This design was run with modified .lib files in place of the original ASAP7 PDK's. Gate delays, capacitances and power were changed (see the excerpt below), so these are not the results of the original ASAP7. The PDK's .lef, .gds and wire RC files are unchanged.

[src/rtl/fa_bist.sv]
// rtl/fa_bist.sv - Self-test engine that walks a full adder through all 8 input patterns.
// Optional macro FA_BIST_STOP_ON_FAIL_EN ends the run at the first mismatching pattern.
module fa_bist #(
    parameter int SETTLE_CYCLES = 1
) (
    input  logic       clk,
    input  logic       reset,
    input  logic       start,
    output logic       a_out,
    output logic       b_out,
    output logic       cin_out,
    input  logic       sum_in,
    input  logic       cout_in,
    output logic       busy,
    output logic       done,
    output logic       pass,
    output logic [7:0] fail_vec,
    output logic [3:0] err_count
);

    typedef enum logic [1:0] {
        IDLE   = 2'd0,
        SETTLE = 2'd1,
        CHECK  = 2'd2,
        DONE   = 2'd3
    } state_t;

    localparam logic [3:0] CNT_LOAD = 4'(SETTLE_CYCLES - 1);

    state_t     state, state_next;
    logic [2:0] idx, idx_next;
    logic [3:0] cnt, cnt_next;
    logic [7:0] fail_vec_next;
    logic [3:0] err_count_next;
    logic       pass_next;

    logic exp_sum;
    logic exp_cout;
    logic mismatch;

    assign exp_sum  = idx[2] ^ idx[1] ^ idx[0];
    assign exp_cout = (idx[2] & idx[1]) | (idx[2] & idx[0]) | (idx[1] & idx[0]);
    assign mismatch = (sum_in != exp_sum) || (cout_in != exp_cout);

    assign busy    = (state == SETTLE) || (state == CHECK);
    assign done    = (state == DONE);
    assign a_out   = busy & idx[2];
    assign b_out   = busy & idx[1];
    assign cin_out = busy & idx[0];

    always_comb begin
        state_next     = state;
        idx_next       = idx;
        cnt_next       = cnt;
        fail_vec_next  = fail_vec;
        err_count_next = err_count;
        pass_next      = pass;

        case (state)
            IDLE, DONE: begin
                if (start) begin
                    state_next     = SETTLE;
                    idx_next       = 3'd0;
                    cnt_next       = CNT_LOAD;
                    fail_vec_next  = 8'h00;
                    err_count_next = 4'd0;
                    pass_next      = 1'b0;
                end
            end
            SETTLE: begin
                if (cnt == 4'd0) begin
                    state_next = CHECK;
                end else begin
                    cnt_next = cnt - 4'd1;
                end
            end
            CHECK: begin
                if (mismatch) begin
                    fail_vec_next[idx] = 1'b1;
                    err_count_next     = err_count + 4'd1;
                end
`ifdef FA_BIST_STOP_ON_FAIL_EN
                if (idx == 3'd7 || mismatch) begin
`else
                if (idx == 3'd7) begin
`endif
                    state_next = DONE;
                    pass_next  = (err_count_next == 4'd0);
                end else begin
                    state_next = SETTLE;
                    idx_next   = idx + 3'd1;
                    cnt_next   = CNT_LOAD;
                end
            end
            default: begin
                state_next = IDLE;
            end
        endcase
    end

    always_ff @(posedge clk) begin
        if (reset) begin
            state     <= IDLE;
            idx       <= 3'd0;
            cnt       <= 4'd0;
            fail_vec  <= 8'h00;
            err_count <= 4'd0;
            pass      <= 1'b0;
        end else begin
            state     <= state_next;
            idx       <= idx_next;
            cnt       <= cnt_next;
            fail_vec  <= fail_vec_next;
            err_count <= err_count_next;
            pass      <= pass_next;
        end
    end

endmodule
[config.mk]
export PLATFORM = asap7
export DESIGN_NAME = fa_bist
export DESIGN_NICKNAME = d
export VERILOG_FILES = /design/src/rtl/fa_bist.sv
export SDC_FILE = /design/constraint.sdc
export NUM_CORES = 1
export LEC_CHECK = 0
export ABC_AREA = 0
export BC_NLDM_LIB_FILES = /design/modified/asap7sc7p5t_AO_RVT_FF_nldm_211120.lib /design/modified/asap7sc7p5t_INVBUF_RVT_FF_nldm_220122.lib /design/modified/asap7sc7p5t_OA_RVT_FF_nldm_211120.lib /design/modified/asap7sc7p5t_SIMPLE_RVT_FF_nldm_211120.lib /design/modified/asap7sc7p5t_SEQ_RVT_FF_nldm_220123.lib
export BUFFER_PORTS_ARGS = -buffer_cell BUFx3_ASAP7_75t_R
export CORE_UTILIZATION = 50
export CORNER = BC
export CTS_CLUSTER_SIZE = 20
export DETAILED_ROUTE_END_ITERATION = 12
export PLACE_DENSITY_LB_ADDON = 0.15
export REMOVE_ABC_BUFFERS = 1
export SYNTH_ARGS = -nofsm -noshare
export SYNTH_HDL_FRONTEND = slang
export SYNTH_SLANG_ARGS = --single-unit
[constraint.sdc]
# times in ps, capacitances in fF
create_clock -name clk -period 490 [get_ports clk]
set_clock_uncertainty 10 [all_clocks]
set_input_delay 49 -clock clk [delete_from_list [all_inputs] [get_ports clk]]
set_output_delay 49 -clock clk [all_outputs]
set_load 10 [all_outputs]
[asap7_excerpts/config.mk]
# Some lines of asap7/config.mk
# The design's config.mk overrides what is set with ?=.
export DONT_USE_CELLS          = *x1p*_ASAP7* *xp*_ASAP7*
export DONT_USE_CELLS          += SDF* ICG*
export IO_PLACER_H             ?= M4
export IO_PLACER_V             ?= M5
export MIN_ROUTING_LAYER       ?= M2
export MIN_CLK_ROUTING_LAYER   ?= M4
export MAX_ROUTING_LAYER       ?= M7
[asap7_excerpts/tech.lef]
# Some lines of asap7/lef/asap7_tech_1x_201209.lef
LAYER M1
  TYPE ROUTING ;
  DIRECTION VERTICAL ;
  PITCH 0.036 ;
  WIDTH 0.018 ;
END M1
LAYER M2
  TYPE ROUTING ;
  DIRECTION HORIZONTAL ;
  WIDTH 0.018 ;
  PITCH 0.045 0.036 ;
END M2
LAYER M3
  TYPE ROUTING ;
  DIRECTION VERTICAL ;
  PITCH 0.036 ;
  WIDTH 0.018 ;
END M3
LAYER M4
  TYPE ROUTING ;
  DIRECTION HORIZONTAL ;
  PITCH 0.048 ;
  WIDTH 0.024 ;
END M4
LAYER M5
  TYPE ROUTING ;
  DIRECTION VERTICAL ;
  PITCH 0.048 ;
  WIDTH 0.024 ;
END M5
LAYER M6
  TYPE ROUTING ;
  DIRECTION HORIZONTAL ;
  PITCH 0.064 ;
  WIDTH 0.032 ;
END M6
LAYER M7
  TYPE ROUTING ;
  DIRECTION VERTICAL ;
  PITCH 0.064 ;
  WIDTH 0.032 ;
  TYPE ROUTING ;
  DIRECTION VERTICAL ;
END M7
# Some lines of asap7/lef/asap7sc7p5t_28_R_1x_220121a.lef
SITE asap7sc7p5t
  CLASS CORE ;
  SIZE 0.054 BY 0.270 ;
END asap7sc7p5t
[asap7_excerpts/setRC.tcl]
# Some lines of asap7/setRC.tcl
# Resistance in kohm and capacitance in fF, per um of wire. Final timing uses extracted values instead.
set_layer_rc -layer M2 -resistance 4.62311E-02 -capacitance 1.84542E-01
set_layer_rc -layer M3 -resistance 3.63251E-02 -capacitance 1.53955E-01
set_layer_rc -layer M4 -resistance 2.03083E-02 -capacitance 1.89434E-01
set_layer_rc -layer M5 -resistance 1.93005E-02 -capacitance 1.71593E-01
set_layer_rc -layer M6 -resistance 1.18619E-02 -capacitance 1.76146E-01
set_layer_rc -layer M7 -resistance 1.25311E-02 -capacitance 1.47030E-01
set_wire_rc -signal -resistance 3.23151E-02 -capacitance 1.73323E-01
set_wire_rc -clock -resistance 5.13971E-02 -capacitance 1.44549E-01
[asap7_excerpts/modified/cells.lib]
/* Modified .lib (not the original ASAP7 values) */
/* Excerpt of the modified library that the flow read. It holds, for a selection of cell families,
   the type with the most total area after synthesis of run 1. Some cells of the worst setup path
   after layout of run 1 are included. Delay tables are given for some arcs of that path, cut to the
   rows and columns near its slews and loads. The other tables are samples, cut to their first index
   points. Units and nominal conditions, the same in each file, are given once. Other cells,
   attributes and tables are omitted. */
/* /design/modified/asap7sc7p5t_AO_RVT_FF_nldm_211120.lib (modified) */
library (asap7sc7p5t_AO_RVT_FF_nldm_211120) {
  delay_model : table_lookup;
  capacitive_load_unit (1,ff);
  leakage_power_unit : "1pW";
  time_unit : "1ps";
  voltage_unit : "1V";
  input_threshold_pct_fall : 50;
  input_threshold_pct_rise : 50;
  nom_voltage : 0.77;
  output_threshold_pct_fall : 50;
  output_threshold_pct_rise : 50;
  slew_lower_threshold_pct_fall : 10;
  slew_lower_threshold_pct_rise : 10;
  slew_upper_threshold_pct_fall : 90;
  slew_upper_threshold_pct_rise : 90;
  lu_table_template (delay_template_7x7_x1) {
    variable_1 : input_net_transition;
    variable_2 : total_output_net_capacitance;
  }
  power_lut_template (power_template_7x7_x1) {
    variable_1 : input_transition_time;
    variable_2 : total_output_net_capacitance;
  }
  cell (AO32x1_ASAP7_75t_R) {
    area : 0.11664;
    leakage_power () {
      value : 80.2388;
    }
    pin (Y) {
      direction : output;
      function : "(A1 * A2 * A3) + (B1 * B2)";
      timing () {
        related_pin : "A1";
        timing_sense : positive_unate;
        timing_type : combinational;
        cell_rise (delay_template_7x7_x1) {
          index_1 ("5, 10, 20");
          index_2 ("0.72, 1.44, 2.88");
          values ( \
            "18.925, 21.9452, 27.0901", \
            "20.4531, 23.4667, 28.6205", \
            "23.5253, 26.5337, 31.6956" \
          );
        }
      }
      internal_power () {
        related_pin : "B2";
        when : "(!A1 * !A2 * !A3 * B1)";
        rise_power (power_template_7x7_x1) {
          index_1 ("5, 10, 20");
          index_2 ("0.72, 1.44, 2.88");
          values ( \
            "0.0923902, 0.0957513, 0.0995654", \
            "0.089761, 0.0928872, 0.0966722", \
            "0.0871894, 0.088329, 0.0926316" \
          );
        }
      }
    }
    pin (A1) {
      direction : input;
      capacitance : 0.572611;
    }
    pin (A2) {
      direction : input;
      capacitance : 0.483829;
    }
    pin (A3) {
      direction : input;
      capacitance : 0.532971;
    }
    pin (B1) {
      direction : input;
      capacitance : 0.500486;
    }
    pin (B2) {
      direction : input;
      capacitance : 0.456382;
    }
  }
}
/* /design/modified/asap7sc7p5t_INVBUF_RVT_FF_nldm_220122.lib (modified) */
library (asap7sc7p5t_INVBUF_RVT_FF_nldm_211120) {
  lu_table_template (delay_template_7x7_x1) {
    variable_1 : input_net_transition;
    variable_2 : total_output_net_capacitance;
  }
  cell (BUFx3_ASAP7_75t_R) {
    area : 0.08748;
    pin (Y) {
      direction : output;
      function : "A";
      timing () {
        related_pin : "A";
        timing_sense : positive_unate;
        timing_type : combinational;
        cell_fall (delay_template_7x7_x1) {
          index_1 ("5, 10, 20");
          index_2 ("2.88, 5.76, 11.52");
          values ( \
            "10.8907, 13.0367, 16.8268", \
            "12.1666, 14.3072, 18.0989", \
            "14.6002, 16.7448, 20.5466" \
          );
        }
      }
    }
    pin (A) {
      direction : input;
      capacitance : 0.776735;
    }
  }
  cell (BUFx6f_ASAP7_75t_R) {
    area : 0.1458;
    leakage_power () {
      value : 227.009;
    }
    pin (Y) {
      direction : output;
      function : "A";
    }
    pin (A) {
      direction : input;
      capacitance : 1.49314;
    }
  }
  cell (INVx1_ASAP7_75t_R) {
    area : 0.04374;
    leakage_power () {
      value : 24.136;
    }
    pin (Y) {
      direction : output;
      function : "!A";
      timing () {
        related_pin : "A";
        timing_sense : negative_unate;
        timing_type : combinational;
        cell_fall (delay_template_7x7_x1) {
          index_1 ("5, 10, 20, 40, 80");
          index_2 ("2.88, 5.76");
          values ( \
            "8.26995, 13.9393", \
            "9.66424, 15.2784", \
            "12.2051, 18.0618", \
            "15.8902, 23.1624", \
            "20.4179, 30.2829" \
          );
        }
      }
    }
    pin (A) {
      direction : input;
      capacitance : 1.02557;
    }
  }
}
/* /design/modified/asap7sc7p5t_OA_RVT_FF_nldm_211120.lib (modified) */
library (asap7sc7p5t_OA_RVT_FF_nldm_211120) {
  lu_table_template (delay_template_7x7_x1) {
    variable_1 : input_net_transition;
    variable_2 : total_output_net_capacitance;
  }
  cell (OA21x2_ASAP7_75t_R) {
    area : 0.10206;
    leakage_power () {
      value : 138.52;
    }
    pin (Y) {
      direction : output;
      function : "(A1 * B) + (A2 * B)";
      timing () {
        related_pin : "A1";
        timing_sense : positive_unate;
        timing_type : combinational;
        cell_rise (delay_template_7x7_x1) {
          index_1 ("5, 10, 20");
          index_2 ("1.44, 2.88, 5.76");
          values ( \
            "15.1489, 17.6, 21.7984", \
            "16.5644, 19.0161, 23.2113", \
            "19.2783, 21.7047, 25.8914" \
          );
        }
      }
    }
    pin (A1) {
      direction : input;
      capacitance : 0.655458;
    }
    pin (A2) {
      direction : input;
      capacitance : 0.687399;
    }
    pin (B) {
      direction : input;
      capacitance : 0.6745;
    }
  }
}
/* /design/modified/asap7sc7p5t_SIMPLE_RVT_FF_nldm_211120.lib (modified) */
library (asap7sc7p5t_SIMPLE_RVT_FF_nldm_250407) {
  lu_table_template (delay_template_7x7) {
    variable_1 : input_net_transition;
    variable_2 : total_output_net_capacitance;
  }
  power_lut_template (power_template_7x7) {
    variable_1 : input_transition_time;
    variable_2 : total_output_net_capacitance;
  }
  cell (AND2x2_ASAP7_75t_R) {
    area : 0.08748;
    cell_leakage_power : 73.1116;
    leakage_power () {
      value : 73.1116;
    }
    pin (Y) {
      direction : output;
      function : "(A * B)";
      timing () {
        related_pin : "B";
        timing_sense : positive_unate;
        timing_type : combinational;
        cell_rise (delay_template_7x7) {
          index_1 ("20, 40");
          index_2 ("1.44, 2.88");
          values ( \
            "15.8729, 17.9972", \
            "18.87, 21.0372" \
          );
        }
      }
      internal_power () {
        related_pin : "B";
        rise_power (power_template_7x7) {
          index_1 ("5, 10");
          index_2 ("1.44, 2.88, 5.76");
          values ( \
            "0.508177, 0.525147, 0.541481", \
            "0.500493, 0.515326, 0.533313" \
          );
        }
      }
    }
    pin (A) {
      direction : input;
      capacitance : 0.723875;
    }
    pin (B) {
      direction : input;
      capacitance : 0.738574;
    }
  }
  cell (MAJx2_ASAP7_75t_R) {
    area : 0.13122;
    cell_leakage_power : 137.678;
    leakage_power () {
      value : 137.678;
    }
    pin (Y) {
      direction : output;
      function : "(A * B) + (A * C) + (B * C)";
      timing () {
        related_pin : "A";
        timing_sense : positive_unate;
        timing_type : combinational;
        cell_rise (delay_template_7x7) {
          index_1 ("5, 10, 20");
          index_2 ("1.44, 2.88, 5.76");
          values ( \
            "18.2529, 21.0769, 25.9079", \
            "19.8393, 22.6589, 27.4781", \
            "22.9774, 25.7886, 30.5966" \
          );
        }
      }
    }
    pin (A) {
      direction : input;
      capacitance : 0.660089;
    }
    pin (B) {
      direction : input;
      capacitance : 1.2507;
    }
    pin (C) {
      direction : input;
      capacitance : 1.07706;
    }
  }
  cell (NAND2x1_ASAP7_75t_R) {
    area : 0.08748;
    cell_leakage_power : 75.9437;
    leakage_power () {
      value : 75.9437;
    }
    pin (Y) {
      direction : output;
      function : "(!A) + (!B)";
      timing () {
        related_pin : "B";
        timing_sense : negative_unate;
        timing_type : combinational;
        cell_rise (delay_template_7x7) {
          index_1 ("10, 20, 40");
          index_2 ("2.88, 5.76, 11.52");
          values ( \
            "12.5012, 19.4666, 33.1699", \
            "15.5383, 22.5166, 36.2696", \
            "20.519, 28.6979, 42.5276" \
          );
        }
      }
    }
    pin (A) {
      direction : input;
      capacitance : 1.33794;
    }
    pin (B) {
      direction : input;
      capacitance : 1.33988;
    }
  }
  cell (NOR2x1_ASAP7_75t_R) {
    area : 0.08748;
    cell_leakage_power : 50.4602;
    leakage_power () {
      value : 50.4602;
    }
    pin (Y) {
      direction : output;
      function : "(!A * !B)";
      timing () {
        related_pin : "A";
        timing_sense : negative_unate;
        timing_type : combinational;
        cell_rise (delay_template_7x7) {
          index_1 ("5, 10, 20");
          index_2 ("0.72, 1.44");
          values ( \
            "7.68816, 9.82867", \
            "9.06912, 11.278", \
            "10.8482, 13.4818" \
          );
        }
      }
    }
    pin (A) {
      direction : input;
      capacitance : 1.15481;
    }
    pin (B) {
      direction : input;
      capacitance : 1.17044;
    }
  }
  cell (OR3x1_ASAP7_75t_R) {
    area : 0.08748;
    cell_leakage_power : 68.4383;
    leakage_power () {
      value : 68.4383;
    }
    pin (Y) {
      direction : output;
      function : "(A) + (B) + (C)";
      timing () {
        related_pin : "A";
        timing_sense : positive_unate;
        timing_type : combinational;
        cell_rise (delay_template_7x7) {
          index_1 ("5, 10, 20");
          index_2 ("0.72, 1.44");
          values ( \
            "8.88712, 10.7388", \
            "10.1391, 11.9931", \
            "11.8491, 13.7299" \
          );
        }
      }
    }
    pin (A) {
      direction : input;
      capacitance : 0.673306;
    }
    pin (B) {
      direction : input;
      capacitance : 0.631583;
    }
    pin (C) {
      direction : input;
      capacitance : 0.665656;
    }
  }
  cell (XNOR2x2_ASAP7_75t_R) {
    area : 0.16038;
    cell_leakage_power : 143.559;
    leakage_power () {
      value : 143.559;
    }
    pin (Y) {
      direction : output;
      function : "(A * B) + (!A * !B)";
      timing () {
        related_pin : "A";
        timing_sense : non_unate;
        timing_type : combinational;
        cell_rise (delay_template_7x7) {
          index_1 ("5, 10, 20");
          index_2 ("1.44, 2.88, 5.76");
          values ( \
            "16.1735, 17.9421, 21.1173", \
            "17.0747, 18.8475, 22.0196", \
            "18.6521, 20.4226, 23.6028" \
          );
        }
      }
    }
    pin (A) {
      direction : input;
      capacitance : 1.51514;
    }
    pin (B) {
      direction : input;
      capacitance : 1.42008;
    }
  }
}
/* /design/modified/asap7sc7p5t_SEQ_RVT_FF_nldm_220123.lib (modified) */
library (asap7sc7p5t_SEQ_RVT_FF_nldm_220123) {
  lu_table_template (delay_template_7x7) {
    variable_1 : input_net_transition;
    variable_2 : total_output_net_capacitance;
  }
  power_lut_template (passive_power_template_7x1) {
    variable_1 : input_transition_time;
  }
  cell (DFFHQNx1_ASAP7_75t_R) {
    area : 0.2916;
    leakage_power () {
      value : 97.9537;
    }
    pin (QN) {
      direction : output;
      function : "IQN";
      timing () {
        related_pin : "CLK";
        timing_sense : non_unate;
        timing_type : rising_edge;
        cell_rise (delay_template_7x7) {
          index_1 ("10, 20, 40");
          index_2 ("2.88, 5.76, 11.52");
          values ( \
            "30.4098, 36.7144, 47.7347", \
            "32.2028, 38.4943, 49.5046", \
            "34.7627, 41.0534, 52.0636" \
          );
        }
      }
    }
    pin (CLK) {
      direction : input;
      capacitance : 0.51679;
      internal_power () {
        when : "(!D * !QN)";
        fall_power (passive_power_template_7x1) {
          index_1 ("5, 10, 20");
          values ( \
            "0.47446, 0.47063, 0.467221" \
          );
        }
      }
    }
    pin (D) {
      direction : input;
      capacitance : 0.615136;
    }
    ff (IQN,IQNN) {
      clocked_on : "CLK";
      next_state : "!D";
    }
  }
}
The following results are with the modified .lib, not the original.
# After elaboration in Yosys (flattened, before gate mapping)
# Index checks and enable logic that the tools add are counted.
# classes
n_eq_ne,12
order_cmp,2
addsub,3
muxes,22
n_bitwise,11
n_reduce_logical,14
# ops
cell,n
$mux 4,5
$mux 8,2
$pmux 8 s2,1
$pmux 4 s3,1
$reduce_and 3->1,4
$logic_not 4->1,2
$ne 2x2->1 const B,4
$or 8x8->8,1
$pmux 4 s2,1
$and 1x1->1,6
$mux 2,3
$mux 3,2
$pmux 2 s3,1
$pmux 3 s2,1
$add 4x1->4 const B,1
$eq 2x2->1 const B,2
$lt 3x4->1 const B,1
$ne 2x1->1 const B,2
$reduce_and 2->1,2
$sub 4x1->4 const B,1
$add 3x1->3 const B,1
$demux 1 s3,1
$eq 3x3->1 const B,1
$ge 3x1->1 const B,1
11 further kinds,17
# word_totals
reg_bits,22
wordCells,70
out_inout_bits,18

# Logic depth before layout (Yosys ltp)
# Gate-level depths: netlist of run 1.
# logic_depth
depth_word,10
ltp_mapped,7
depth_no_buf,6

# Worst setup path after synthesis of run 1
# OpenSTA, ideal clock, no wires.
# synth_path
kind,reg-to-output
from,register state[1]
to,output port a_out
setup_slack_ps,283.9
t_arrival_ps,147.1
stages_incl_launch_ff,7
path_cell_list,DFFHQNx1 > BUFx3 > INVx1 > NAND2x1 > AND2x2 > INVx1 > AND2x2
# synth_via
elab_chain_len,3
# synth_lines
item,line,source
start: declaration,30,"state_t state, state_next;"
start signal: assignment,110,state <= state_next;
$eq 2x1->1 or $eq 2x2->1 (tied branches),45,assign busy = (state == SETTLE) || (state == CHECK);
$logic_or 1x1->1 *,45,
net busy,14,"output logic busy,"
$and 1x1->1 *,47,assign a_out = busy & idx[2];
end: declaration,9,"output logic a_out,"
# The timed path passes the listed nets; every way through them passes the cells marked *.

# Worst setup path after layout of run 1
# layout_path
from,register state[1]
to,output port b_out
# layout_via
elab_chain_len,3
# layout_lines
item,line,source
$eq 2x1->1 or $eq 2x2->1 (tied branches),45,
$logic_or 1x1->1 *,45,
$and 1x1->1 *,48,assign b_out = busy & idx[1];
end: declaration,10,"output logic b_out,"
# Mark *: on every way between the ends. The rest lies on a longest branch, timed or not.

# The excerpt's cells in the synthesized netlist of run 1
# synth_cell_usage
lib_cell,n,area_um2
DFFHQNx1,22,6.415
AO32x1,9,1.050
AND2x2,11,0.962
INVx1,22,0.962
NOR2x1,11,0.962
OR3x1,10,0.875
XNOR2x2,4,0.642
OA21x2,6,0.612
BUFx6f,4,0.583
NAND2x1,5,0.437
MAJx2,2,0.262
BUFx3,2,0.175
types not in the excerpt (19),39,4.126
all cells,147,18.065

# Slew, load and delay along the final worst setup path of run 1
# Loads are pin plus wire capacitance. Wire resistance can move a delay away from a plain table lookup.
# layout_path_start
kind,reg-to-output
launch_clock_arrival_ps,26.8
# layout_arcs
lib_cell,pins,edge_in_out,input_wire_delay_ps,input_transition_ps,fanout,load_cap_fF,cell_delay_ps
DFFHQNx1,CLK->QN,rise->rise,0.0,20.3,7,7.67,41.9
INVx1,A->Y,rise->fall,0.3,37.7,5,5.33,21.2
NAND2x1,B->Y,fall->rise,0.5,29.7,6,4.93,23.0
AND2x2,B->Y,rise->rise,0.5,35.3,2,2.18,19.2
INVx1,A->Y,rise->fall,0.2,9.6,4,3.19,10.1
AND2x2,B->Y,fall->fall,0.1,15.5,1,0.83,13.9
BUFx3,A->Y,fall->fall,0.1,4.9,1,10.27,15.1
# layout_path_end
t_arrival_ps,174.3
required_ps,431.0
setup_slack_ps,256.7

The following results are with the modified .lib, not the original.
==> flow_results.org, run 1 <==
** Run status
- The run finished with clean final reports.

** Place
- Once detailed placement completed, the half-perimeter wirelength came to ~240 um.
- In this run the cell area measured after placement is 20.4 sq um.
- In this run the tool buffered the top-level ports with 22 buffer cells.
- Routability-driven placement finished with a final weighted congestion of about 0.5.

** Detailed routing
- Detailed routing placed a total of about 160 um of wire on M3.
- DRC viols :: 0
- M4 Routed Length :: about 14 um
- DR top layer :: M5
- The routed layout has around 1300 vias.
- The first routing iteration left 28 violations.
- Vias per std cell :: between 6 and 7
- Total Routed Length :: between 300 and 400 um
- The count of nets left with antenna violations once routing finished came out at 0.
- After detailed routing, the average wire length per cell comes to between 1 and 1.5 um.
- In the final routing, the length of wire on M2 measures around 120 um.
- Total iterations of the first detailed-routing run :: 3

** Clock tree
- Number of H-tree branching levels :: 1
- For the worst-skew pair, the clock arrives at the later sink with an insertion delay of 27 ps.
- Number of post-CTS setup repair buffers :: 0
- Buffers inserted to repair hold after CTS numbered 0.
- The number of gates resized after CTS was 0.
- For this design, the sink count on the clock tree is 22.
- The tree is rooted in a BUFx2.
- Clock tree from TritonCTS :: built
- The clock passes through at most 2 buffers.
- Total clock buffers created by CTS :: 3
- Clock transition at the registers of the reported paths :: 20 ps

** Job
- Across the run, the number of max-cap violations was 0.

** Synth
- The number of different library cells used by synthesis comes to 31.
- The share of synthesized area in the top cell type comes to 0.355.
- Syn avg cell area :: roughly 0.12 sq um
- For this run, asynchronously set or reset flops after synthesis account for 0.
- FF+latch count, synth :: 22
- The most used flip-flop cell after synthesis is DFFHQNx1.
- For this run, the number of Yosys warnings is 1.
- Mapped cell area :: between 15 and 20 sq um
- Number of instances in the synthesized netlist :: between 100 and 150
- Cells taking the most area after synthesis :: DFFHQNx1, AO32x1, AND2x2
- Sequential-to-total area share from yosys stat :: 0.355
- Area leader, netlist :: DFFHQNx1
- In the synthesized netlist, the cells that appear most often are DFFHQNx1, INVx1, AND2x2, AND3x1, NOR2x1.

** Setup path
- STA classifies the critical path startpoint as a flop.
- Along the worst path, the maximum fanout reaches 7.
- Setup slack on the worst reg-to-reg path comes out at slightly above 300 ps.
- For the worst setup path, the data arrival time is 174 ps.
- Capturing element type of the critical path :: output port
- The setup path with the least slack is of type flop to output port.
- Critical path data required time :: about 430 ps

** Floorplanning
- Floorplan die area :: around 64 sq um
- The initial utilization of the core area, before any placement, comes to 0.536.
- Die height :: 8.01 um
- Pin placement for this block handled 23 I/O pins.
- Row generation in the floorplan step produced 21 rows.
- From left edge to right edge, the die measures approximately 8 um.
- CORE AREA :: roughly 34 sq um

** STA
- Setup Viol. Count Final :: 0
- At the pin with the least slew margin, the transition time is between 50 and 60 ps.
- Measured against its own limit, the worst slew margin works out to 0.834.
- Final Slew Violations :: 0
- Final setup TNS :: 0 ps
- Final hold vios :: 0
- Fmax :: ~4.3 GHz
- The clock period could shrink to around 230 ps.
- Post-route clock period utilization :: 0.476
- Setup repair after global routing left no endpoint under its margin.

** Final layout
- Synthesis-to-layout area growth :: 14.0%
- In the final design database the tool counted 172 nets.
- The repair_antennas step left the layout with diodes totalling 0.
- Share of cells above drive strength 1 :: 0.382
- Post-route cell area :: slightly above 20 sq um

** Power
- Power after layout :: about 0.00013 W
- Power per standard cell area :: about 6500 mW/mm^2
- LEAKAGE :: about 12 nW
- VDD sags by at most 1.60 mV.

** Global routing
- Pin count of the biggest net entering global routing :: 13
- The first global-routing pass estimated 526 um of wire.
- Vias in the first global route :: ~1300
- For this run, the total global-route usage over all layers was measured as 0.0612.
- Summed over all layers, the global routing overflow is 0.

** Min path
- The min-delay analysis places its worst path in the category flop to flop.
==> worst max-delay path: stages, from the launching register on <==
cell and delay (ps):
DFFHQNx1 42, INVx1 21, NAND2x1 23, AND2x2 19
INVx1 10, AND2x2 14, BUFx3 15
==> final cells by class <==
cell class / instances / area (sq um)
fill: 185 / 13.1
inverter: 25 / 1.17
tap: 42 / 1.22
timing repair buffer: 22 / 1.92
sequential: 22 / 6.42
multi-input combinational: 93 / 9.65
clock buffer: 3 / 0.219
==> layer usage <==
metal / vias up / GRT usage
M3: 46 / 0.130
M6: 0 / 0
M5: 0 / 0.0263
M7: - / 0
M1: 535 / -
M2: 674 / 0.124
M4: 22 / 0.0176
==> where the power goes <==
group | internal [W] | total, W | leakage, nW | switching (W)
clock network | 0.00000431 | 0.0000238 | 0.114 | 0.0000195
registers | 0.0000484 | 0.0000547 | 2.35 | 0.00000632
logic | 0.0000181 | 0.0000556 | 9.10 | 0.0000374
==> flip-flops by register name, indices dropped and copies added, names as in the netlist <==
signal	cells
fail_vec	8
pass	1
state	2
cnt	4
idx	3
err_count	4
==> logic make-up (layout without fill, tap and decap cells) <==
family                   Yosys count  after routing  synth area share
buffers and inverters             32             50             0.111
adder cells (fa/ha/maj)            2              2            0.0145
XOR/XNOR                           4              4            0.0355
flip-flops                        22             22             0.355
AND/OR/NAND/NOR                   57             57             0.290
AO/OA/AOI/OAI                     30             30             0.195
==> stage by stage <==
stage          worst slack (ps)   util  hold slack, ps  cells
2_1_floorplan               278      -            23.9    140
3_3_place_gp                289  0.605            25.0    204
3_5_place_dp                288  0.605            25.2    204
4_1_cts                     257  0.612            25.6    207
5_1_grt                     249  0.612            26.6    207
6_report                    257  0.612            25.5    207
==> layout by cell type (no fill, tap or decap), drive strengths merged, types with 4 or more instances in the layout <==
cell type / netlist / routed
INV: 25 / 25
BUF: 7 / 25
DFFHQN: 22 / 22
AND2: 12 / 12
AND3: 12 / 12
NOR2: 11 / 11
OR3: 11 / 11
AO32: 9 / 9
OA21: 6 / 6
AO21: 6 / 6
NAND2: 5 / 5
XNOR2: 4 / 4
==> worst paths after layout <==
kind | from | endpoint | depth (start not counted)
setup / recovery | state[1] | b_out | 6
hold / removal | cnt[3] | cnt[3] | 2
setup reg to reg | idx[2] | pass | 6
hold reg to reg | cnt[3] | cnt[3] | 2
Power figures use the tool's default switching activity.
==> inputs of run 2 (changes only) <==
--- a/config.mk
+++ b/config.mk
@@ -5,7 +5,7 @@
 export SDC_FILE = /design/constraint.sdc
 export NUM_CORES = 1
 export LEC_CHECK = 0
-export ABC_AREA = 0
+export ABC_AREA = 1
 export BC_NLDM_LIB_FILES = /design/modified/asap7sc7p5t_AO_RVT_FF_nldm_211120.lib /design/modified/asap7sc7p5t_INVBUF_RVT_FF_nldm_220122.lib /design/modified/asap7sc7p5t_OA_RVT_FF_nldm_211120.lib /design/modified/asap7sc7p5t_SIMPLE_RVT_FF_nldm_211120.lib /design/modified/asap7sc7p5t_SEQ_RVT_FF_nldm_220123.lib
 export BUFFER_PORTS_ARGS = -buffer_cell BUFx3_ASAP7_75t_R
 export CORE_UTILIZATION = 50
==> constraint.sdc (replaced) <==
# times in ps, capacitances in fF
create_clock -name clk -period 230 [get_ports clk]
set_clock_uncertainty 10 [all_clocks]
set_input_delay 23 -clock clk [delete_from_list [all_inputs] [get_ports clk]]
set_output_delay 23 -clock clk [all_outputs]
set_load 10 [all_outputs]
The following results are with the modified .lib, not the original.
==> flow_results.org, run 2 <==
** Detailed routing
- Total Routed Length :: 363 um
- Number of DRC violations after detailed-routing iteration 0 :: 36
- In the final routing, the length of wire on M2 measures about 150 um.
- M4 Routed Length :: approximately 27 um
- Vias per std cell :: ~5.9
- Count of antenna-violating nets left after detailed routing :: 0
- In the routed design, unresolved DRC markers number 0.
- For this run, the detailed router's first-pass iteration total came to 2.
- Summed over all nets, wire length on M3 after detailed routing comes to 175 um.
- After detailed routing, the average wire length per cell comes to around 1.5 um.
- Number of vias in the routed layout :: about 1500

** Final layout
- Share of cells above drive strength 1 :: 0.300
- Register bank with the most flops :: fail_vec
- For this run, the post-layout net count is between 200 and 250.
- The largest registers in the layout are fail_vec x8, cnt x4, err_count x4.
- Max reg flops :: 8
- Most frequent standard cell in the layout excluding fill and tap cells :: INVx1
- The top cell types in the final layout, fill and taps aside, are INVx1, BUFx3, DFFHQNx1, AND3x1, OAI21x1.
- With fillers left out, the area of the finished cells amounts to between 20 and 25 sq um.
- Synthesis-to-layout area growth :: 13.1%
- The repair_antennas step left the layout with diodes totalling 0.
- The layout has roughly 250 filler cells.
- At the end of the flow the core is filled with cells to 0.584.

** Synth
- Ys Warns :: 1
- Cells taking the most area after synthesis :: DFFHQNx1, OAI21x1, AOI21x1
- The share of synthesized area in the top cell type comes to 0.293.
- Sequential-to-total area share from yosys stat :: 0.293
- Mapped cell area :: around 22 sq um
- After synthesis, the netlist uses 25 different library cells.
- Area leader, netlist :: DFFHQNx1
- In this run the mean area of a mapped cell was around 0.12 sq um.
- The commonest cells after synthesis are INVx1, DFFHQNx1, AND3x1.
- In the synthesized netlist the async set-or-reset flop fraction comes to 0.
- Count leader, synth :: INVx1
- The cell count after synthesis came out at 179.
- Synthesis inferred 22 register bits.
- Top flip-flop cell by instance count after synthesis :: DFFHQNx1

** Global routing
- Peak-usage layer in the global routing report :: M2
- Pin count of the biggest net entering global routing :: 15
- For this run, the total global-route usage over all layers was measured as 0.0642.
- For this run, global-route usage on M3 was measured as 0.127.
- Vias in the first global route :: roughly 1500
- M4 layer usage reported by global route :: 0.0236
- For this run, global-route usage on M2 was measured as 0.140.
- Wire length of the first global-routing pass :: approximately 620 um
- Global-route congestion overflow total :: 0

** STA
- Final hold vios :: 0
- Counting I/O delays and the setup requirement, the final critical path takes just over 200 ps.
- Fmax :: a little under 5 GHz
- Unrepaired setup endpoints after global routing :: false
- For the final routed database, the setup TNS stands at 0 ps.
- The count of final max-slew check failures was 0.
- Post-route clock period utilization :: 0.879
- In the post-route analysis, the smallest setup slack over all paths is 27.7 ps.
- Worst rel slew slack :: 0.804
- For the pin with the worst max-slew slack, the measured transition is approximately 63 ps.
- Setup violations remaining at the end of the flow were counted as 0.

** Floorplanning
- Die width :: 8.61 um
- The initial utilization of the core area, before any placement, comes to 0.517.
- The floorplan step defined a die boundary enclosing 74.2 sq um.
- The core region is approximately 42 sq um.
- From bottom edge to top edge, the die measures approximately 8.6 um.
- Row Count :: 24
- Io pins :: 23

** Run status
- Outcome :: finished, final reports clean

** Place
- In this run the cell area measured after placement is between 20 and 25 sq um.
- RD Place Congestion :: between 0.5 and 0.6
- OpenSTA, run right after detailed placement, puts the worst setup slack at 26.8 ps.
- Placed wire-length estimate :: 295 um
- IO Port Bufs :: 22

** Clock tree
- Total clock buffers created by CTS :: 3
- Buffers added to address setup during post-CTS repair amount to 0.
- Counting every sink on the clock net gives 22.
- Clock-pin slew was measured on the worst setup and hold paths at roughly 21 ps.
- TritonCTS built the clock tree.
- The longest clock path from root to sink contains 2 buffers.
- Clk Latency, worst-skew pair :: around 28 ps
- Post-CTS repair changed the size of 0 cells.
- Root buffer cell :: BUFx2
- In this run the number of H-tree levels came out at 1.
- For this design, the CTS-stage hold fixing added 0 buffers.

** Setup path
- STA puts the critical path data arrival time at ~210 ps.
- The setup path with the least slack is of type flop to flop.
- CP Max Fanout :: 10
- Startpoint class of the critical path :: flop
- Capturing element type of the critical path :: flop
- Critical path data required time :: around 240 ps

** Power
- Power per standard cell area :: 17100 mW/mm^2
- Across the VDD grid, the largest voltage drop is about 3.3 mV.
- LEAKAGE :: about 14 nW

** Job
- The tool flagged a number of max-cap violations equal to 0.

** Min path
- The tightest min-delay check is of the input pin to flop type.
run 2: changes by cell type in the layout (fill, tap and decap cells not counted), sizes merged, moves of 3 or more:
cell and delta:
INV +7, XOR2 +5, AND2 -6, OAI21 +14, AOI21 +12, OR4 +3
NAND2 +13, AO32 -9, OR3 -10, AND3 +5, BUF +3, NAND3 +8
run 2: logic make-up (layout without fill, tap and decap cells):
logic type      count (synthesis)  in the layout  share of synthesized area
flops                          22             22                      0.293
buf+inv                        39             60                      0.111
xor+xnor                        8              8                     0.0593
simple gates                   66             66                      0.315
compound gates                 44             44                      0.221
run 2: layer usage:
layer  vias to the layer above  share of wire
M3                          67           0.48
M1                         618              -
M2                         765           0.41
M5                           0          0.028
M6                           0              0
M7                           -              0
M4                          13          0.074
run 2: cell type report:
type	count	area, sq um	share of cell area
Clock buffer	3	0.219	0.00884
Inverter	32	1.50	0.0607
Multi-Input combinational cell	118	13.0	0.526
Sequential cell	22	6.42	0.259
Tap cell	48	1.40	0.0566
Timing Repair Buffer	25	2.19	0.0884
run 2: worst max-delay path, stage by stage (launching register included):
cell and delay [ps]:
DFFHQNx1 50, OAI21x1 25, NAND2x2 10, XOR2x2 24
NAND2x2 16, NAND2x2 20, INVx5 14, OAI21x1 9
AOI21x1 11
run 2: final timing paths:
path	startpoint	end	slack [ps]	cells after the start
max	idx[1]	fail_vec[7]	28	8
min	reset	fail_vec[5]	3	2
max reg2reg	idx[1]	fail_vec[7]	28	8
min reg2reg	fail_vec[3]	fail_vec[3]	20	1
run 2: stage by stage:
stage          total power, W  hold WS (ps)  cells
2_1_floorplan        0.000342          11.1    172
3_3_place_gp         0.000371          19.0    245
3_5_place_dp         0.000374          19.6    245
4_1_cts              0.000426          2.29    248
5_1_grt              0.000442          1.72    248
6_report             0.000424          2.81    248
run 2: power by group:
group / switching, W / leakage (nW) / total (W) / internal [W]
Sequential: 0.0000274 / 2.35 / 0.000137 / 0.000110
Combinational: 0.000175 / 11.9 / 0.000233 / 0.0000586
Clock: 0.0000438 / 0.114 / 0.0000530 / 0.00000920
==> inputs of run 3 (changes only) <==
--- a/config.mk
+++ b/config.mk
@@ -12,6 +12,7 @@
 export CORNER = BC
 export CTS_CLUSTER_SIZE = 20
 export DETAILED_ROUTE_END_ITERATION = 12
+export GPL_ROUTABILITY_DRIVEN = 0
 export PLACE_DENSITY_LB_ADDON = 0.15
 export REMOVE_ABC_BUFFERS = 1
 export SYNTH_ARGS = -nofsm -noshare
==> constraint.sdc (replaced) <==
# times in ps, capacitances in fF
create_clock -name clk -period 225 [get_ports clk]
set_clock_uncertainty 10 [all_clocks]
set_input_delay 22.5 -clock clk [delete_from_list [all_inputs] [get_ports clk]]
set_output_delay 22.5 -clock clk [all_outputs]
set_load 10 [all_outputs]
The following results are with the modified .lib, not the original.
==> flow_results.org, run 3 (synthesis gave the netlist of run 2 again) <==
** Floorplanning
- The die covers 74.2 sq um.
- The floorplan has 24 rows.
- Die height :: 8.61 um
- The total area inside the core boundary comes to roughly 42 sq um.
- 23 I/O pins were placed.
- The die is about 8.6 um wide.
- The initial utilization of the core area, before any placement, comes to 0.517.

** Setup path
- Data arrives at the worst endpoint at approximately 210 ps.
- The cell family contributing the most delay on the critical path is flip-flops.
- Worst reg-to-reg path cell count :: 8
- Cell seen most often among critical-path stages :: NAND2x2
- Crit Reg-Reg Endpoint :: fail_vec[7]
- CP Max Fanout :: 8
- Slowest cell on crit path :: DFFHQNx1
- The setup path with the least slack is of type flop to flop.
- Startpoint class of the critical path :: flop
- On the worst path, the slowest cell contributes a delay of ~44 ps.
- Levels on crit path :: 8
- Capturing element type of the critical path :: flop
- At the worst endpoint, the required time is around 240 ps.
- In this run the critical register-to-register path is launched from idx[1].
- For flop-to-flop paths, the worst setup slack is between 20 and 25 ps.
- The critical path contains buffers and inverters numbering 2 combined.
- The critical path goes through BUFx3, XNOR2x1, XNOR2x2, NAND2x2, NAND2x2, INVx5, OAI21x1, AOI21x1.

** STA
- Unrepaired setup endpoints after global routing :: false
- Final setup TNS :: 0 ps
- Final hold vios :: 0
- Across all hold checks on the routed design, the worst slack comes to about 1.1 ps.
- In the finished design, the share of the clock period the worst path needs comes to 0.892.
- Derived from the worst setup path, the maximum achievable clock frequency is 4.98 GHz.
- Least-Margin Pin Slew :: between 50 and 60 ps
- Final Slew Violations :: 0
- Min cycle time layout :: about 200 ps
- In this run the tightest slew margin relative to its limit is 0.824.
- Setup Viol. Count Final :: 0

** Final layout
- Most frequent standard cell in the layout excluding fill and tap cells :: INVx1
- Max reg flops :: 8
- Register bank with the most flops :: fail_vec
- Most frequent cells in the layout :: INVx1, BUFx3, DFFHQNx1, AND3x1, OAI21x1
- Filler cells :: between 200 and 250
- The largest registers in the layout are fail_vec x8, cnt x4, err_count x4.
- Final #Nets :: 209
- Synthesis-to-layout area growth :: 14.1%
- The repair_antennas step left the layout with diodes totalling 0.
- Once layout is complete, the utilization of the core stands at 0.590.
- For this run, the number of standard cells in the final layout without fillers is between 200 and 300.
- Share of cells above drive strength 1 :: 0.305

** Global routing
- Pin count of the biggest net entering global routing :: 15
- The first global-routing pass estimated 602 um of wire.
- Vias in the first global route :: between 1000 and 1500
- Global-route usage over all layers :: 0.0613
- Global-route congestion overflow total :: 0

** Power
- LEAKAGE :: between 10 and 15 nW
- Clk network pwr share :: 0.132
- Design internal power :: 0.000183 W
- Power per standard cell area :: 17500 mW/mm^2
- VDD sags by at most roughly 3.2 mV.
- The share of total power dissipated in sequential elements is 0.316.
- Gate power share :: 0.551
- Proportion of total power due to net switching :: 0.581
- Power after layout :: between 0.0004 and 0.0005 W
- The analysis attributes to net switching a power of 0.000254 W.

** Min path
- The startpoint identified for the worst hold timing path is reset.
- The worst hold path terminates at fail_vec[5].
- The tightest min-delay check is of the input pin to flop type.
- The worst hold path was traced through 2 stages.

** Clock tree
- TritonCTS built the clock tree.
- Num Clock Sinks :: 22
- Total clock buffers created by CTS :: 3
- Count of hold-fix buffers inserted at cts :: 0
- Once the clock tree was built, the resizer swapped 0 gates to a different size.
- Root buffer cell :: BUFx2
- At the later pin of the worst-skew pair, clock insertion delay measures 28 ps.
- In this run the number of H-tree levels came out at 1.
- Number of post-CTS setup repair buffers :: 0
- Clock transition at the registers of the reported paths :: around 23 ps
- The longest clock path from root to sink contains 2 buffers.

** Run status
- The flow ran to the end, and the final reports show no timing, DRC or antenna violations.

** Place
- The number of placed instances, taps included, is 247.
- IO Port Bufs :: 22
- Placed wire-length estimate :: 284 um

** Job
- Max-cap violations in this run came to 0.

** Detailed routing
- The routed design has approximately 350 um of wire.
- For this run, design rule violations remaining after detail routing come to 0.
- Dividing the detail-routed wire length by the instance count gives between 1 and 1.5 um.
- Number of vias in the routed layout :: between 1000 and 1500
- Vias per std cell :: between 5 and 6
- Number of DRC violations after detailed-routing iteration 0 :: 13
- The detail route stage leaves a number of antenna-violating nets equal to 0.
- Before antenna repair, the detailed router went through 2 iterations.
run 3: final cells by class:
cell class | count | area [sq um] | area share
sequential | 22 | 6.42 | 0.257
timing repair buffer | 27 | 2.36 | 0.0946
tap | 48 | 1.40 | 0.0561
clock inverter | 1 | 0.0437 | 0.00175
clock buffer | 3 | 0.219 | 0.00876
multi-input combinational | 118 | 13.0 | 0.522
inverter | 32 | 1.50 | 0.0602
run 3: per-stage QoR:
| stage | setup slack, ps | area [sq um] |
|---|---|---|
| floorplan | 30.9 | 20.9 |
| CTS | 25.8 | 25.0 |
| detailed placement | 27.3 | 24.7 |
| global placement | 29.5 | 24.7 |
| finish | 24.4 | 25.0 |
| global route | 18.7 | 25.0 |
run 3: worst max path at each step:
| stage | from | end | slack [ps] |
|---|---|---|---|
| finish | idx[1] | fail_vec[7] | 24 |
| global route | idx[1] | fail_vec[0] | 19 |
| CTS | idx[1] | fail_vec[7] | 26 |
| floorplan | idx[1] | fail_vec[2] | 31 |
| detailed placement | idx[1] | fail_vec[2] | 27 |
| global placement | idx[2] | fail_vec[2] | 29 |
run 3: metal layers:
metal,global-route usage,vias up,routed length [um]
M3,0.114,69,161
M2,0.145,788,154
M6,0,0,0
M7,0,-,0
M1,-,623,-
M5,0.0190,0,10
M4,0.0214,12,25
run 3: worst reg2reg max path, stage by stage (launching register included):
cell and delay [ps]:
DFFHQNx1 44, BUFx3 19, XNOR2x1 15, XNOR2x2 29, NAND2x2 19, NAND2x2 21, INVx5 16, OAI21x1 10
AOI21x1 11
run 3: power by group through the flow:
stage	Combinational (W)	Sequential, W	Clock [W]
6_report	0.000241	0.000138	0.0000579
5_1_grt	0.000251	0.000139	0.0000618
4_1_cts	0.000242	0.000138	0.0000576
3_5_place_dp	0.000241	0.000142	0
3_3_place_gp	0.000239	0.000142	0
2_1_floorplan	0.000206	0.000144	0
